--- config.mk ---
export PLATFORM = ihp-sg13g2
export DESIGN_NAME = alu_muldiv_seq
export DESIGN_NICKNAME = d
export VERILOG_FILES = /design/src/rtl/alu_pkg.sv /design/src/rtl/alu_muldiv_seq.sv
export SDC_FILE = /design/constraint.sdc
export NUM_CORES = 1
export LEC_CHECK = 0
export BUFFER_PORTS_ARGS = -buffer_cell sg13g2_buf_2
export CORE_MARGIN = 17
export CORE_UTILIZATION = 50
export CTS_CLUSTER_DIAMETER = 200
export DETAILED_ROUTE_END_ITERATION = 10
export GPL_TIMING_DRIVEN = 0
export MAX_ROUTING_LAYER = Metal4
export PLACE_DENSITY = 0.72
export SYNTH_ARGS = -nofsm -noshare
export SYNTH_HDL_FRONTEND = slang
export SYNTH_SLANG_ARGS = --single-unit
--- constraint.sdc ---
create_clock -name clk -period 7.55 [get_ports clk]
set_clock_uncertainty 0.15 [all_clocks]
set_input_delay 1.1325 -clock clk [delete_from_list [all_inputs] [get_ports clk]]
set_output_delay 1.1325 -clock clk [all_outputs]
set_load 0.01 [all_outputs]
--- src/rtl/alu_pkg.sv ---
// Shared definitions for the single-cycle ALU and the iterative multiply/divide unit.
// Operation codes follow the RV32M funct3 encoding.
package alu_pkg;

  typedef enum logic [2:0] {
    OP_MUL    = 3'd0,
    OP_MULH   = 3'd1,
    OP_MULHSU = 3'd2,
    OP_MULHU  = 3'd3,
    OP_DIV    = 3'd4,
    OP_DIVU   = 3'd5,
    OP_REM    = 3'd6,
    OP_REMU   = 3'd7
  } muldiv_op_e;

  localparam int STATUS_N = 3;
  localparam int STATUS_Z = 2;
  localparam int STATUS_C = 1;
  localparam int STATUS_V = 0;

  typedef enum logic [1:0] {
    ST_IDLE = 2'd0,
    ST_CALC = 2'd1,
    ST_FIX  = 2'd2,
    ST_DONE = 2'd3
  } muldiv_state_e;

  function automatic logic op_is_div(input muldiv_op_e op);
    return op inside {OP_DIV, OP_DIVU, OP_REM, OP_REMU};
  endfunction

  function automatic logic op_is_rem(input muldiv_op_e op);
    return op inside {OP_REM, OP_REMU};
  endfunction

  function automatic logic op_a_signed(input muldiv_op_e op);
    return op inside {OP_MULH, OP_MULHSU, OP_DIV, OP_REM};
  endfunction

  function automatic logic op_b_signed(input muldiv_op_e op);
    return op inside {OP_MULH, OP_DIV, OP_REM};
  endfunction

endpackage

--- src/rtl/alu_muldiv_seq.sv ---
// Iterative RV32M multiply/divide unit: one radix-2 step per cycle on operand
// magnitudes, followed by a single sign-fix cycle.
module alu_muldiv_seq
  import alu_pkg::*;
#(
  parameter  int WIDTH = 32,
  localparam int CNT_W = $clog2(WIDTH + 1)
) (
  input  logic             clk,
  input  logic             rst,
  input  logic             in_valid,
  output logic             in_ready,
  input  logic [2:0]       op,
  input  logic [WIDTH-1:0] a,
  input  logic [WIDTH-1:0] b,
  output logic             out_valid,
  input  logic             out_ready,
  output logic [WIDTH-1:0] result,
  output logic [3:0]       status,
  output muldiv_state_e    dbg_state
);

  // Handshakes: a transfer happens on a rising edge where valid and ready are
  // both high; valid never waits for ready, and the producer holds its payload
  // stable while valid is high and ready is low.

  localparam logic [CNT_W-1:0] LAST_STEP = CNT_W'(WIDTH - 1);
  localparam logic [WIDTH-1:0] MOST_NEG  = {1'b1, {(WIDTH-1){1'b0}}};

  muldiv_state_e      state_q, state_d;
  muldiv_op_e         op_q, op_d;
  logic               neg_q, neg_d;
  logic [WIDTH-1:0]   mag_a_q, mag_a_d;
  logic [WIDTH-1:0]   mag_b_q, mag_b_d;
  logic [CNT_W-1:0]   cnt_q, cnt_d;
  logic [2*WIDTH-1:0] acc_q, acc_d;
  logic [WIDTH-1:0]   rem_q, rem_d;
  logic [WIDTH-1:0]   quo_q, quo_d;
  logic [WIDTH-1:0]   result_q, result_d;
  logic [3:0]         status_q, status_d;

  // Accept-side decode works on the live inputs; everything after uses copies.
  muldiv_op_e       op_in;
  logic             sa_in, sb_in, div_zero, div_ovf;
  logic [WIDTH-1:0] mag_a_in, mag_b_in, spec_res;

  assign op_in    = muldiv_op_e'(op);
  assign sa_in    = op_a_signed(op_in) & a[WIDTH-1];
  assign sb_in    = op_b_signed(op_in) & b[WIDTH-1];
  assign mag_a_in = sa_in ? -a : a;
  assign mag_b_in = sb_in ? -b : b;
  assign div_zero = op_is_div(op_in) && (b == '0);
  assign div_ovf  = (op_in == OP_DIV || op_in == OP_REM) && (a == MOST_NEG) && (b == '1);

  always_comb begin
    spec_res = '0;
    if (div_zero)                spec_res = op_is_rem(op_in) ? a : '1;
    else if (!op_is_rem(op_in))  spec_res = a;
  end

  // Iteration datapath: carry-preserving add for the product, WIDTH+1 bit trial subtract.
  logic [WIDTH:0] mul_sum, div_shift, div_diff;
  logic           div_ge;

  assign mul_sum   = {1'b0, acc_q[2*WIDTH-1:WIDTH]} + {1'b0, mag_a_q};
  assign div_shift = {rem_q, quo_q[WIDTH-1]};
  assign div_diff  = div_shift - {1'b0, mag_b_q};
  assign div_ge    = div_shift >= {1'b0, mag_b_q};

  logic [2*WIDTH-1:0] prod_fix;
  logic [WIDTH-1:0]   quo_fix, rem_fix, fix_res;

  assign prod_fix = neg_q ? -acc_q : acc_q;
  assign quo_fix  = neg_q ? -quo_q : quo_q;
  assign rem_fix  = neg_q ? -rem_q : rem_q;

  always_comb begin
    fix_res = rem_fix;
    case (op_q)
      OP_MUL:                     fix_res = prod_fix[WIDTH-1:0];
      OP_MULH, OP_MULHSU, OP_MULHU: fix_res = prod_fix[2*WIDTH-1:WIDTH];
      OP_DIV, OP_DIVU:            fix_res = quo_fix;
      default:                    fix_res = rem_fix;
    endcase
  end

  always_comb begin
    state_d   = state_q;
    op_d      = op_q;
    neg_d     = neg_q;
    mag_a_d   = mag_a_q;
    mag_b_d   = mag_b_q;
    cnt_d     = cnt_q;
    acc_d     = acc_q;
    rem_d     = rem_q;
    quo_d     = quo_q;
    result_d  = result_q;
    status_d  = status_q;
    in_ready  = 1'b0;
    out_valid = 1'b0;
    case (state_q)
      ST_IDLE: begin
        in_ready = ~rst;
        if (in_valid) begin
          op_d    = op_in;
          // Remainder takes the dividend's sign; products and quotients take sa^sb.
          neg_d   = op_is_rem(op_in) ? sa_in : (sa_in ^ sb_in);
          mag_a_d = mag_a_in;
          mag_b_d = mag_b_in;
          cnt_d   = '0;
          acc_d   = {{WIDTH{1'b0}}, mag_b_in};
          rem_d   = '0;
          quo_d   = mag_a_in;
          if (div_zero || div_ovf) begin
            result_d           = spec_res;
            status_d           = '0;
            status_d[STATUS_N] = spec_res[WIDTH-1];
            status_d[STATUS_Z] = (spec_res == '0);
            status_d[STATUS_C] = div_zero;
            status_d[STATUS_V] = div_ovf;
            state_d            = ST_DONE;
          end else begin
            state_d = ST_CALC;
          end
        end
      end
      ST_CALC: begin
        cnt_d = cnt_q + CNT_W'(1);
        if (op_is_div(op_q)) begin
          rem_d = div_ge ? div_diff[WIDTH-1:0] : div_shift[WIDTH-1:0];
          quo_d = {quo_q[WIDTH-2:0], div_ge};
        end else if (acc_q[0]) begin
          acc_d = {mul_sum, acc_q[WIDTH-1:1]};
        end else begin
          acc_d = {1'b0, acc_q[2*WIDTH-1:1]};
        end
        if (cnt_q == LAST_STEP) state_d = ST_FIX;
      end
      ST_FIX: begin
        result_d           = fix_res;
        status_d           = '0;
        status_d[STATUS_N] = fix_res[WIDTH-1];
        status_d[STATUS_Z] = (fix_res == '0);
        state_d            = ST_DONE;
      end
      ST_DONE: begin
        out_valid = 1'b1;
        if (out_ready) state_d = ST_IDLE;
      end
      default: state_d = ST_IDLE;
    endcase
  end

  always_ff @(posedge clk or posedge rst) begin
    if (rst) begin
      state_q  <= ST_IDLE;
      op_q     <= OP_MUL;
      neg_q    <= 1'b0;
      mag_a_q  <= '0;
      mag_b_q  <= '0;
      cnt_q    <= '0;
      acc_q    <= '0;
      rem_q    <= '0;
      quo_q    <= '0;
      result_q <= '0;
      status_q <= '0;
    end else begin
      state_q  <= state_d;
      op_q     <= op_d;
      neg_q    <= neg_d;
      mag_a_q  <= mag_a_d;
      mag_b_q  <= mag_b_d;
      cnt_q    <= cnt_d;
      acc_q    <= acc_d;
      rem_q    <= rem_d;
      quo_q    <= quo_d;
      result_q <= result_d;
      status_q <= status_d;
    end
  end

  assign result    = result_q;
  assign status    = status_q;
  assign dbg_state = state_q;

endmodule

==> results of run 1 <==
[Yosys cell counts (2+ instances only)]
library cell / n / area, um2
sg13g2_and4_1: 3 / 43.55
sg13g2_or3_1: 17 / 215.9
sg13g2_or4_1: 16 / 232.2
sg13g2_nand3_1: 37 / 335.7
sg13g2_a21o_1: 24 / 304.8
sg13g2_nor4_2: 12 / 261.3
sg13g2_a22oi_1: 93 / 1009
sg13g2_inv_1: 106 / 577.0
sg13g2_a21oi_1: 97 / 880.0
sg13g2_xor2_1: 98 / 1422
sg13g2_or2_1: 36 / 326.6
sg13g2_and3_1: 5 / 63.50
sg13g2_buf_2: 49 / 444.5
sg13g2_nand2_1: 354 / 2569
sg13g2_dfrbpq_1: 239 / 11710
sg13g2_nand2b_1: 54 / 489.9
sg13g2_nor2_1: 162 / 1176
sg13g2_nand3b_1: 9 / 114.3
sg13g2_buf_4: 28 / 406.4
sg13g2_mux2_1: 20 / 362.9
sg13g2_nor2b_1: 39 / 353.8
sg13g2_nor3_1: 85 / 771.1
sg13g2_and2_1: 23 / 208.7
sg13g2_nor4_1: 19 / 206.8
sg13g2_a221oi_1: 29 / 420.9
sg13g2_xnor2_1: 205 / 2976
sg13g2_nor3_2: 2 / 32.66
sg13g2_nand4_1: 28 / 304.8
sg13g2_buf_1: 314 / 2279
sg13g2_o21ai_1: 415 / 3765
[flip-flops by register name, indices dropped and copies added, names as in the netlist]
name and cells:
cnt_q 6, result 32, mag_a_q 32, neg_q 1, status 3, rem_q 32
dbg_state 2, quo_q 32, acc_q 64, op_q 3, mag_b_q 32
[worst paths after layout]
kind                            start          to  slack [ns]  cells past startpoint
max                              a[0]   status[1]        3.00                     21
min                        result[12]  result[12]        0.13                      2
max reg2reg                  acc_q[3]   status[2]        3.81                     20
min reg2reg                result[12]  result[12]        0.13                      2
max in group asynchronous         rst   acc_q[22]        5.06                      7
min in group asynchronous         rst   quo_q[16]        1.34                      4
[logic make-up after synthesis]
family | Yosys count | share of synthesized area
compound gates | 658 | 0.1860
xor+xnor | 303 | 0.1282
buf+inv | 498 | 0.1088
flops | 239 | 0.3414
mux | 20 | 0.01058
simple gates | 902 | 0.2250
[critical path: cells and delay by family]
kind / cells / cell delay, ns
and+or+nand+nor: 11 / 2.16
AOI/OAI and AO/OA: 3 / 0.42
buffers and inverters: 7 / 0.88
[routing by layer]
metal   track usage  routed length (um)  vias to the layer above
Metal1            -                   -                     9416
Metal2       0.3178               41600                     8817
Metal4      0.02177               10040                        0
Metal5            -                   0                        -
Metal3       0.2084               39860                     1108
[power by group]
group | internal [mW] | total, mW | switching, mW
Sequential | 2.39 | 2.48 | 0.0909
Combinational | 1.37 | 3.56 | 2.18
Clock | 0.703 | 1.10 | 0.391
Total | 4.47 | 7.14 | 2.67
[area by class of cell]
cell class / instances / area [um2]
Fill cell: 3733 / 29330
Multi-Input combinational cell: 1883 / 18860
Sequential cell: 239 / 11710
Buffer: 392 / 3153
Timing Repair Buffer: 249 / 1941
Clock buffer: 41 / 1664
Inverter: 106 / 577.0
Clock inverter: 1 / 5.443
[per-stage QoR]
stage | setup WS [ns] | std cells | hold slack (ns)
after floorplan | 2.018 | 2620 | 0.1125
after global placement | 0.4322 | 2694 | 0.1207
after detailed placement | 2.698 | 2869 | 0.1250
after CTS | 3.021 | 2911 | 0.1315
after global routing | 2.702 | 2911 | 0.1487
final | 2.998 | 2911 | 0.1291
==> qor.txt, run 1 <==
OUTCOME
--------------------------------------------------------------------------------------------------------
Run status ................................................................................ finished clean

LOGIC SYNTHESIS
--------------------------------------------------------------------------------------------------------
Total of flip-flops plus latches after synthesis ..........................................          239
Top flip-flop cell by instance count after synthesis ...................................... sg13g2_dfrbpq_1
Seq/Total Area, Yosys .....................................................................       0.3414
Number of unique standard cell types used by synthesis ....................................           32
Net count after synthesis .................................................................         2691
Synth Instances ...........................................................................         2620
Synth warn ................................................................................            1
Syn Area/Cell .............................................................................    13.09 um2
Netlist area before placement .............................................................    34300 um2

PWR
--------------------------------------------------------------------------------------------------------
Total power consumption of the routed design ..............................................     7.138 mW
P per Cell Area ........................................................................... 188.3 nW/um2
IR Drop Worst-Case VDD ....................................................................     9.118 mV
Leakage power of the design ...............................................................      2044 nW

STA
--------------------------------------------------------------------------------------------------------
Final clock period utilization by the worst path ..........................................       0.6029
Number of failing hold endpoints at the final stage .......................................            0
Max-fanout violation count ................................................................            0
Actual transition at the worst max-transition pin .........................................    0.5215 ns
Shortest clock period the worst path allows after layout ..................................     4.552 ns
Final setup violating endpoints ...........................................................            0
Sum of negative setup slack ...............................................................         0 ns
Setup repair after global routing missed its margin .......................................        false
Peak Freq .................................................................................    219.7 MHz
Count of final max-slew check failures ....................................................            0
Max-Slew Margin vs Limit ..................................................................       0.7920

FINISH
--------------------------------------------------------------------------------------------------------
Fraction of final layout cells with drive strength greater than 1 .........................      0.07145
Ant. Diodes ...............................................................................            0
Most frequent cells in the layout ......................................................... sg13g2_buf_1, sg13g2_o21ai_1, sg13g2_nand2_1, sg13g2_dfrbpq_1, sg13g2_xnor2_1
Layout overhead on the synthesized area ...................................................       10.53%
Finished Cell Area ........................................................................    37910 um2
Core Util, Final ..........................................................................       0.5638
Leading cell type in the layout, fill and taps excluded ................................... sg13g2_buf_1
Count of nets after finishing .............................................................         2981

CTS
--------------------------------------------------------------------------------------------------------
Clock tree from TritonCTS .................................................................        built
Insertion delay of the later-clocked pin in the worst-skew pair ...........................      0.31 ns
Post-CTS clock slew at the launch and capture registers of the worst setup and hold paths .      0.03 ns
CTS buffer count ..........................................................................           39
Max Buffers Root-to-Sink ..................................................................            3
Number of buffers added for setup after CTS ...............................................            0
Root buffer selected by CTS ............................................................... sg13g2_buf_8
PostCTS Resize Cnt ........................................................................            0
Hold Buf Count CTS ........................................................................            0
CTS H-tree depth ..........................................................................            3
Number of clock sinks .....................................................................          239

SETUP PATH
--------------------------------------------------------------------------------------------------------
CP Cell Sequence .......................................................................... buf_2 -> nor4_2 -> nand4_1 -> nor4_2 -> nand3b_1 -> or3_1 -> buf_1 -> or4_1 -> buf_1 -> nor3_2 -> nand2b_1 -> or4_1 -> buf_1 -> nor2_1 -> and4_1 -> o21ai_1 -> a21o_1 -> buf_4 -> buf_2 -> buf_1 -> a21o_1
Slowest stage cell, crit path ............................................................. sg13g2_and4_1
Biggest cell delay along the critical path ................................................      0.32 ns
Arrival @ worst endpoint ..................................................................      4.58 ns
Critical path start-end classification .................................................... input port to flip-flop
Required time worst endpoint ..............................................................      7.58 ns
Setup crit start kind .....................................................................   input port
Crit-path max FO ..........................................................................            8
CP Capture Type ...........................................................................    flip-flop
Top cell by count, worst path ............................................................. sg13g2_buf_1

ROUTE
--------------------------------------------------------------------------------------------------------
Post-route DRC violation count ............................................................            0
WL per Instance ...........................................................................     31.43 um
Number of DRC violations after detailed-routing iteration 0 ...............................         1529
DR vias ...................................................................................        19340
Post-DRT Antenna Nets .....................................................................            0
Vias per cell .............................................................................        6.644
TritonRoute pass-1 iters ..................................................................            7
Wirelength, routed ........................................................................     91.50 mm

GRT
--------------------------------------------------------------------------------------------------------
Global route total overflow ...............................................................            0
Number of antenna violations at the first check in global routing .........................            0
Pin count of the biggest net entering global routing ......................................            9
Vias in the first global route ............................................................        18630
Total track usage .........................................................................       0.1848
First-pass GRT wire length ................................................................     135.8 mm

FLOORPLAN
--------------------------------------------------------------------------------------------------------
Boundary pin count ........................................................................          111
Total Die Area ............................................................................    87570 um2
Number of rows created at floorplan .......................................................           68
Die extent in y ...........................................................................     295.9 um
X dimension of the die ....................................................................     295.9 um
Core Footprint ............................................................................    67240 um2
Initial core utilization ..................................................................       0.5101
TAP cells .................................................................................            0

PLACE
--------------------------------------------------------------------------------------------------------
Routability-driven placement congestion ratio .............................................       0.6378
Post-placement cell area ..................................................................    36240 um2
Total half-perimeter wirelength after legalization and detailed placement .................     75.77 mm
IO Port Bufs ..............................................................................           74

WORST HOLD PATH
--------------------------------------------------------------------------------------------------------
Hold Crit Class ........................................................................... flip-flop to flip-flop

RUN
--------------------------------------------------------------------------------------------------------
Number of max-capacitance violations reported .............................................            0

(Power assumes the default switching activity.)
==> run 2: changes to the inputs <==
==> constraint.sdc (replaced) <==
create_clock -name clk -period 4.4 [get_ports clk]
set_clock_uncertainty 0.15 [all_clocks]
set_input_delay 0.66 -clock clk [delete_from_list [all_inputs] [get_ports clk]]
set_output_delay 0.66 -clock clk [all_outputs]
set_load 0.01 [all_outputs]
==> run 2 against run 1 <==
Against the previous run: sequential share of layout area barely moved; first-iteration DRC count rose by 20%; sequential cell count did not move; core utilization barely moved; register-to-register slack got worse by 3.1 ns; worst setup slack got worse by 2.7 ns; die area did not move; final cell count did not move; design area barely moved; non-clock buffer count did not move; combinational power rose by 72%; global-route usage rose by 0.18 points; highest routed layer unchanged.
==> qor.txt, run 2 (synthesis results as in run 1) <==
GRT
--------------------------------------------------------------------------------------------------------
Vias in the first global route ............................................................        18600
Metal4 capacity usage during global routing ...............................................      0.02269
Global route total overflow ...............................................................            0
First-pass GRT wire length ................................................................     137.1 mm
Routing usage on Metal3 ...................................................................       0.2056
GR Util Metal2 ............................................................................       0.3263
GR peak layer .............................................................................       Metal2
Total track usage .........................................................................       0.1866
Number of antenna violations at the first check in global routing .........................            0
Pin count of the biggest net entering global routing ......................................            9

OUTCOME
--------------------------------------------------------------------------------------------------------
Run status ................................................................................ finished clean

SETUP PATH
--------------------------------------------------------------------------------------------------------
Critical path start-end classification .................................................... input port to flip-flop
Biggest cell delay along the critical path ................................................      0.35 ns
Top cell by count, worst path ............................................................. sg13g2_buf_1
Slowest stage cell, crit path ............................................................. sg13g2_and4_1
CP Cell Sequence .......................................................................... buf_2 -> nor4_2 -> nand4_1 -> nor4_2 -> nand3b_1 -> or3_1 -> buf_1 -> or4_1 -> buf_1 -> nor3_2 -> nand2b_1 -> or4_1 -> buf_1 -> nor2_1 -> and4_1 -> o21ai_1 -> a21o_1 -> buf_4 -> buf_2 -> buf_1 -> o21ai_1
Setup crit start kind .....................................................................   input port
Required time worst endpoint ..............................................................      4.41 ns
Family with the most delay on the worst path .............................................. simple AND/OR/NAND/NOR gates
Arrival @ worst endpoint ..................................................................      4.15 ns
Crit-path max FO ..........................................................................            8
CP Capture Type ...........................................................................    flip-flop
Buffers plus inverters on the worst setup path ............................................            7

FINISH
--------------------------------------------------------------------------------------------------------
Flip-flop count of the largest register, all copies and words added .......................           64
Fraction of final layout cells with drive strength greater than 1 .........................      0.07180
Most frequent cells in the layout ......................................................... sg13g2_buf_1, sg13g2_o21ai_1, sg13g2_nand2_1, sg13g2_dfrbpq_1, sg13g2_xnor2_1
Count of nets after finishing .............................................................         2981
Core Util, Final ..........................................................................       0.5638
Register with the most flip-flops .........................................................        acc_q
Ant. Diodes ...............................................................................            0
Leading cell type in the layout, fill and taps excluded ................................... sg13g2_buf_1
Layout overhead on the synthesized area ...................................................       10.53%
FILL cells ................................................................................         3850

CTS
--------------------------------------------------------------------------------------------------------
Insertion delay of the later-clocked pin in the worst-skew pair ...........................      0.30 ns
Root buffer selected by CTS ............................................................... sg13g2_buf_8
CTS buffer count ..........................................................................           39
CTS H-tree depth ..........................................................................            3
PostCTS Resize Cnt ........................................................................            0
Post-CTS clock slew at the launch and capture registers of the worst setup and hold paths .      0.03 ns
Number of buffers added for setup after CTS ...............................................            0
Max Buffers Root-to-Sink ..................................................................            3
Number of clock sinks .....................................................................          239
Hold Buf Count CTS ........................................................................            0
Clock tree from TritonCTS .................................................................        built

FLOORPLAN
--------------------------------------------------------------------------------------------------------
X dimension of the die ....................................................................     295.9 um
Die extent in y ...........................................................................     295.9 um
Boundary pin count ........................................................................          111
Number of rows created at floorplan .......................................................           68
Total Die Area ............................................................................    87570 um2
TAP cells .................................................................................            0
Core Footprint ............................................................................    67240 um2
Initial core utilization ..................................................................       0.5101

ROUTE
--------------------------------------------------------------------------------------------------------
Metal2 wire length ........................................................................     42.60 mm
Metal4 wire len ...........................................................................     10.15 mm
Post-DRT Antenna Nets .....................................................................            0
Vias per cell .............................................................................        6.649
Post-route DRC violation count ............................................................            0
WL per Instance ...........................................................................     31.71 um
DR vias ...................................................................................        19360
Wirelength, routed ........................................................................     92.30 mm
TritonRoute pass-1 iters ..................................................................            5
Number of DRC violations after detailed-routing iteration 0 ...............................         1829
Metal3 WL post-DR .........................................................................     39.55 mm

PLACE
--------------------------------------------------------------------------------------------------------
Total half-perimeter wirelength after legalization and detailed placement .................     76.32 mm
Routability-driven placement congestion ratio .............................................       0.6424
IO Port Bufs ..............................................................................           74

PWR
--------------------------------------------------------------------------------------------------------
Switching Power ...........................................................................     4.593 mW
Clock share of power ......................................................................        0.154
P per Cell Area ........................................................................... 323.5 nW/um2
Leakage power of the design ...............................................................      2020 nW
Flop pwr share ............................................................................        0.348
Relative contribution of combinational cells to total power ...............................        0.499
IR Drop Worst-Case VDD ....................................................................     8.385 mV
Int Pwr ...................................................................................     7.669 mW
Switching Share ...........................................................................       0.3745

STA
--------------------------------------------------------------------------------------------------------
Peak Freq .................................................................................    241.5 MHz
Shortest clock period the worst path allows after layout ..................................     4.141 ns
Sum of negative setup slack ...............................................................         0 ns
Count of final max-slew check failures ....................................................            0
Max-fanout violation count ................................................................            0
Max-Slew Margin vs Limit ..................................................................       0.8089
Actual transition at the worst max-transition pin .........................................    0.4791 ns
Final setup violating endpoints ...........................................................            0
Number of failing hold endpoints at the final stage .......................................            0
Setup repair after global routing missed its margin .......................................        false
Final clock period utilization by the worst path ..........................................       0.9412

RUN
--------------------------------------------------------------------------------------------------------
Number of max-capacitance violations reported .............................................            0

WORST HOLD PATH
--------------------------------------------------------------------------------------------------------
Hold Crit Class ........................................................................... flip-flop to flip-flop

==> run 2: cell types whose count changed in the layout (fill, tap and decap cells not counted) <==
cell and delta:
sg13g2_inv_1 -1, sg13g2_inv_2 +1
==> run 2: final timing paths <==
path	slack [ns]	endpoint	cells after the start	startpoint
worst max register to register	0.68	status[2]	18	acc_q[1]
worst min-delay path	0.13	result[12]	2	result[12]
worst max-delay path	0.26	result[28]	21	a[0]
worst min register to register	0.13	result[12]	2	result[12]
min in group asynchronous	0.78	result[26]	4	rst
max in group asynchronous	2.41	acc_q[23]	7	rst
==> run 2: worst register-to-register path: stages, from the launching register on <==
cell and delay (ns):
sg13g2_dfrbpq_1 0.16, sg13g2_buf_2 0.11, sg13g2_or4_1 0.17, sg13g2_buf_4 0.09, sg13g2_nor4_2 0.26, sg13g2_nand4_1 0.24
sg13g2_buf_4 0.15, sg13g2_nor3_1 0.20, sg13g2_nand2_1 0.17, sg13g2_or3_1 0.23, sg13g2_nand2_1 0.11, sg13g2_o21ai_1 0.10
sg13g2_a221oi_1 0.30, sg13g2_nand4_1 0.17, sg13g2_nor4_1 0.21, sg13g2_nand4_1 0.24, sg13g2_nor4_1 0.25, sg13g2_nand4_1 0.17
sg13g2_o21ai_1 0.13
==> run 2: layer usage <==
metal | up-vias | part of all wire
Metal1 | 9401 | -
Metal2 | 8798 | 0.46
Metal3 | 1157 | 0.43
Metal4 | 0 | 0.11
Metal5 | - | 0
==> run 2: final cells by class <==
| class | instances | area, um2 | area share |
|---|---|---|---|
| plain buffers | 392 | 3153 | 0.08317 |
| clock buffers | 41 | 1664 | 0.04388 |
| inverters | 106 | 578.8 | 0.01527 |
| multi-input cells | 1883 | 18860 | 0.4975 |
| clock inverters | 1 | 5.443 | 0.0001436 |
| flip-flops and latches | 239 | 11710 | 0.3088 |
| repair buffers | 249 | 1941 | 0.05121 |
==> run 2: power by group through the flow <==
stage,Sequential [mW],Clock [mW],Combinational (mW)
2_1_floorplan,4.27,0,4.39
3_3_place_gp,4.29,0,5.52
3_5_place_dp,4.28,0,5.94
4_1_cts,4.26,1.88,5.98
5_1_grt,4.31,1.96,6.69
6_report,4.26,1.89,6.12
==> run 2: metrics by stage <==
step                worst slack (ns)  total power [mW]  cell area [um2]  hold WS, ns  cells
floorplan                      1.133             8.652            34300       0.1125   2620
global placement              0.2816             9.815            34970       0.1207   2694
detailed placement           0.03013             10.23            36240       0.1276   2869
CTS                           0.3466             12.12            37910       0.1344   2911
global route                 0.07136             12.96            37910       0.1442   2911
finish                        0.2588             12.26            37910       0.1329   2911
==> run 3: changes to the inputs <==
--- a/config.mk
+++ b/config.mk
@@ -5,6 +5,7 @@
 export SDC_FILE = /design/constraint.sdc
 export NUM_CORES = 1
 export LEC_CHECK = 0
+export ABC_AREA = 1
 export BUFFER_PORTS_ARGS = -buffer_cell sg13g2_buf_2
 export CORE_MARGIN = 17
 export CORE_UTILIZATION = 50
@@ -12,7 +13,7 @@
 export DETAILED_ROUTE_END_ITERATION = 10
 export GPL_TIMING_DRIVEN = 0
 export MAX_ROUTING_LAYER = Metal4
-export PLACE_DENSITY = 0.72
+export PLACE_DENSITY = 0.68
 export SYNTH_ARGS = -nofsm -noshare
 export SYNTH_HDL_FRONTEND = slang
 export SYNTH_SLANG_ARGS = --single-unit
==> run 3 against run 2 <==
Against the previous run: worst setup slack got worse by 0.25 ns; fmax decreased by 5.6%; sequential cell count unchanged; non-clock buffer count decreased by 1; global-route usage increased by 2.1 points; worst hold slack improved by 0.0054 ns; register-to-register slack got worse by 0.67 ns; critical path type is now flip-flop to flip-flop; largest cell class unchanged; largest power group is now sequential cells.
==> qor.txt, run 3 <==
SETUP PATH
--------------------------------------------------------------------------------------------------------
Top cell by count, worst path ............................................................. sg13g2_buf_1
CP Capture Type ...........................................................................    flip-flop
Setup crit start kind .....................................................................    flip-flop
Required time worst endpoint ..............................................................      4.44 ns
Logic depth of the worst path, buffers included ...........................................           43
Termination of the worst setup path .......................................................    status[2]
Buffers plus inverters on the worst setup path ............................................           19
Biggest cell delay along the critical path ................................................      0.24 ns
R2R Path End ..............................................................................    status[2]
Slowest stage cell, crit path ............................................................. sg13g2_a221oi_1
Crit-path max FO ..........................................................................            3
Cells on worst reg2reg path ...............................................................           43
Arrival @ worst endpoint ..................................................................      4.43 ns
Launch point of the worst path ............................................................     acc_q[1]
Critical path start-end classification .................................................... flip-flop to flip-flop
Critical R2R Launch .......................................................................     acc_q[1]
Family with the most delay on the worst path .............................................. simple AND/OR/NAND/NOR gates
Reg2Reg Setup Slack .......................................................................      0.01 ns

STA
--------------------------------------------------------------------------------------------------------
Number of failing hold endpoints at the final stage .......................................            0
Peak Freq .................................................................................    227.8 MHz
Count of final max-slew check failures ....................................................            0
Shortest clock period the worst path allows after layout ..................................     4.389 ns
Max-fanout violation count ................................................................            0
Max-Slew Margin vs Limit ..................................................................       0.7288
Final clock period utilization by the worst path ..........................................       0.9975
Actual transition at the worst max-transition pin .........................................    0.6801 ns
Final setup violating endpoints ...........................................................            0
Worst setup slack after layout ............................................................   0.01112 ns
Setup repair after global routing missed its margin .......................................         true

ROUTE
--------------------------------------------------------------------------------------------------------
TritonRoute pass-1 iters ..................................................................            5
Wirelength, routed ........................................................................     108.2 mm
Number of DRC violations after detailed-routing iteration 0 ...............................         2126
Vias per cell .............................................................................        6.602
WL per Instance ...........................................................................     32.34 um
Post-DRT Antenna Nets .....................................................................            0
DR vias ...................................................................................        22090
Post-route DRC violation count ............................................................            0

CTS
--------------------------------------------------------------------------------------------------------
CTS buffer count ..........................................................................           39
Root buffer selected by CTS ............................................................... sg13g2_buf_8
Number of clock sinks .....................................................................          239
Hold Buf Count CTS ........................................................................            0
Insertion delay of the later-clocked pin in the worst-skew pair ...........................      0.32 ns
CTS H-tree depth ..........................................................................            3
Max Buffers Root-to-Sink ..................................................................            3
Clock tree from TritonCTS .................................................................        built
Post-CTS clock slew at the launch and capture registers of the worst setup and hold paths .      0.03 ns

OUTCOME
--------------------------------------------------------------------------------------------------------
Run status ................................................................................ finished clean

FINISH
--------------------------------------------------------------------------------------------------------
Register with the most flip-flops .........................................................        acc_q
Ant. Diodes ...............................................................................            0
Finished Cell Area ........................................................................    40990 um2
Fraction of final layout cells with drive strength greater than 1 .........................       0.1195
Leading cell type in the layout, fill and taps excluded ................................... sg13g2_nand2_1
Count of nets after finishing .............................................................         3416
Most frequent cells in the layout ......................................................... sg13g2_nand2_1, sg13g2_buf_1, sg13g2_o21ai_1, sg13g2_inv_1, sg13g2_a21oi_1
Flip-flop count of the largest register, all copies and words added .......................           64
Layout overhead on the synthesized area ...................................................       14.47%
Core Util, Final ..........................................................................       0.5805

GRT
--------------------------------------------------------------------------------------------------------
Vias in the first global route ............................................................        20320
Total track usage .........................................................................       0.2077
Global route total overflow ...............................................................            0
Pin count of the biggest net entering global routing ......................................            9
Number of antenna violations at the first check in global routing .........................            0
First-pass GRT wire length ................................................................     153.7 mm

LOGIC SYNTHESIS
--------------------------------------------------------------------------------------------------------
Syn Area/Cell .............................................................................    12.39 um2
Top cell type by total area after synthesis ............................................... sg13g2_dfrbpq_1
Most used standard cell by instance count after synthesis ................................. sg13g2_nand2_1
Netlist area before placement .............................................................    35810 um2
Number of unique standard cell types used by synthesis ....................................           36
Total of flip-flops plus latches after synthesis ..........................................          239
Top flip-flop cell by instance count after synthesis ...................................... sg13g2_dfrbpq_1
Synth Instances ...........................................................................         2890
Commonest cells in the synthesized netlist ................................................ sg13g2_nand2_1, sg13g2_o21ai_1, sg13g2_inv_1
Yosys top cell area share .................................................................       0.3270
Main area contributors after synthesis .................................................... sg13g2_dfrbpq_1, sg13g2_nand2_1, sg13g2_o21ai_1
Seq/Total Area, Yosys .....................................................................       0.3270
Net count after synthesis .................................................................         2961
Synth warn ................................................................................            1

PWR
--------------------------------------------------------------------------------------------------------
Total power consumption of the routed design ..............................................     4.875 mW
P per Cell Area ........................................................................... 118.9 nW/um2
IR Drop Worst-Case VDD ....................................................................     7.533 mV
Leakage power of the design ...............................................................      2079 nW

PLACE
--------------------------------------------------------------------------------------------------------
IO Port Bufs ..............................................................................          104
Post-placement cell area ..................................................................    37940 um2
Minimum setup slack after placement .......................................................    -1.103 ns
Routability-driven placement congestion ratio .............................................       0.7143
Total half-perimeter wirelength after legalization and detailed placement .................     87.18 mm

FLOORPLAN
--------------------------------------------------------------------------------------------------------
X dimension of the die ....................................................................     301.6 um
Total Die Area ............................................................................    90970 um2
Boundary pin count ........................................................................          111
Die extent in y ...........................................................................     301.6 um
TAP cells .................................................................................            0
Initial core utilization ..................................................................       0.5071
Number of rows created at floorplan .......................................................           70
Core Footprint ............................................................................    70620 um2

WORST HOLD PATH
--------------------------------------------------------------------------------------------------------
Hold Crit Class ........................................................................... flip-flop to flip-flop

RUN
--------------------------------------------------------------------------------------------------------
Number of max-capacitance violations reported .............................................            0

-- run 3: changes by cell type after synthesis, moves of 113 or more --
cell | previous run | this run
sg13g2_buf_1 | 314 | 126
sg13g2_nor2_1 | 162 | 275
sg13g2_nand2_1 | 354 | 543
sg13g2_inv_1 | 106 | 311
sg13g2_nand3_1 | 37 | 179
sg13g2_a21oi_1 | 97 | 282
-- run 3: cell families after synthesis --
logic type      share of synthesized area
compound gates                     0.1882
xor+xnor                          0.05108
buf+inv                            0.1486
flops                              0.3270
mux                               0.01064
simple gates                       0.2745
-- run 3: what timing repair did --
action | in CTS | in global routing
gates cloned | 0 | 0
gates resized for setup | 16 | 69
setup endpoints to repair | 35 | 67
setup buffers | 44 | 116
pin swaps | 7 | 65
-- run 3: per-layer routing --
layer,vias to the layer above,track usage,wire [um]
Metal1,10480,-,-
Metal2,10340,0.3361,46730
Metal3,1272,0.2590,51270
Metal4,0,0.01530,10220
Metal5,-,-,0
-- run 3: how the worst min path moves through the flow --
stage                          start          to  slack [ns]  cells past startpoint
final                     result[13]  result[13]        0.14                      2
after global routing      result[27]  result[27]        0.15                      2
after CTS                 result[13]  result[13]        0.14                      2
after detailed placement  result[13]  result[13]        0.13                      2
after global placement      cnt_q[5]    cnt_q[5]        0.13                      1
after floorplan             cnt_q[1]    cnt_q[1]        0.12                      2
-- run 3: tightest hold or removal path, cell delays in order (launching register included) --
cell and delay, ns:
sg13g2_dfrbpq_1 0.17, sg13g2_nand2_1 0.04, sg13g2_o21ai_1 0.04
-- run 3: area by class of cell --
class,count,area (um2)
Buffer,223,3241
Clock buffer,41,1664
Clock inverter,1,5.443
Fill cell,4067,29630
Inverter,347,2034
Multi-Input combinational cell,2078,18950
Sequential cell,239,11720
Timing Repair Buffer,417,3382
-- run 3: power breakdown --
part	internal (mW)	switching (mW)
Sequential	2.74	0
Combinational	0.0652	0.158
Clock	1.21	0.707
Total	4.01	0.865
-- run 3: stage by stage --
stage	cells	TNS, ns	hold slack [ns]
floorplan	2890	0	0.1159
finish	3346	0	0.1382
global placement	2994	-8.662	0.1291
global route	3346	-2.495	0.1520
CTS	3244	0	0.1424
detailed placement	3158	-31.51	0.1337
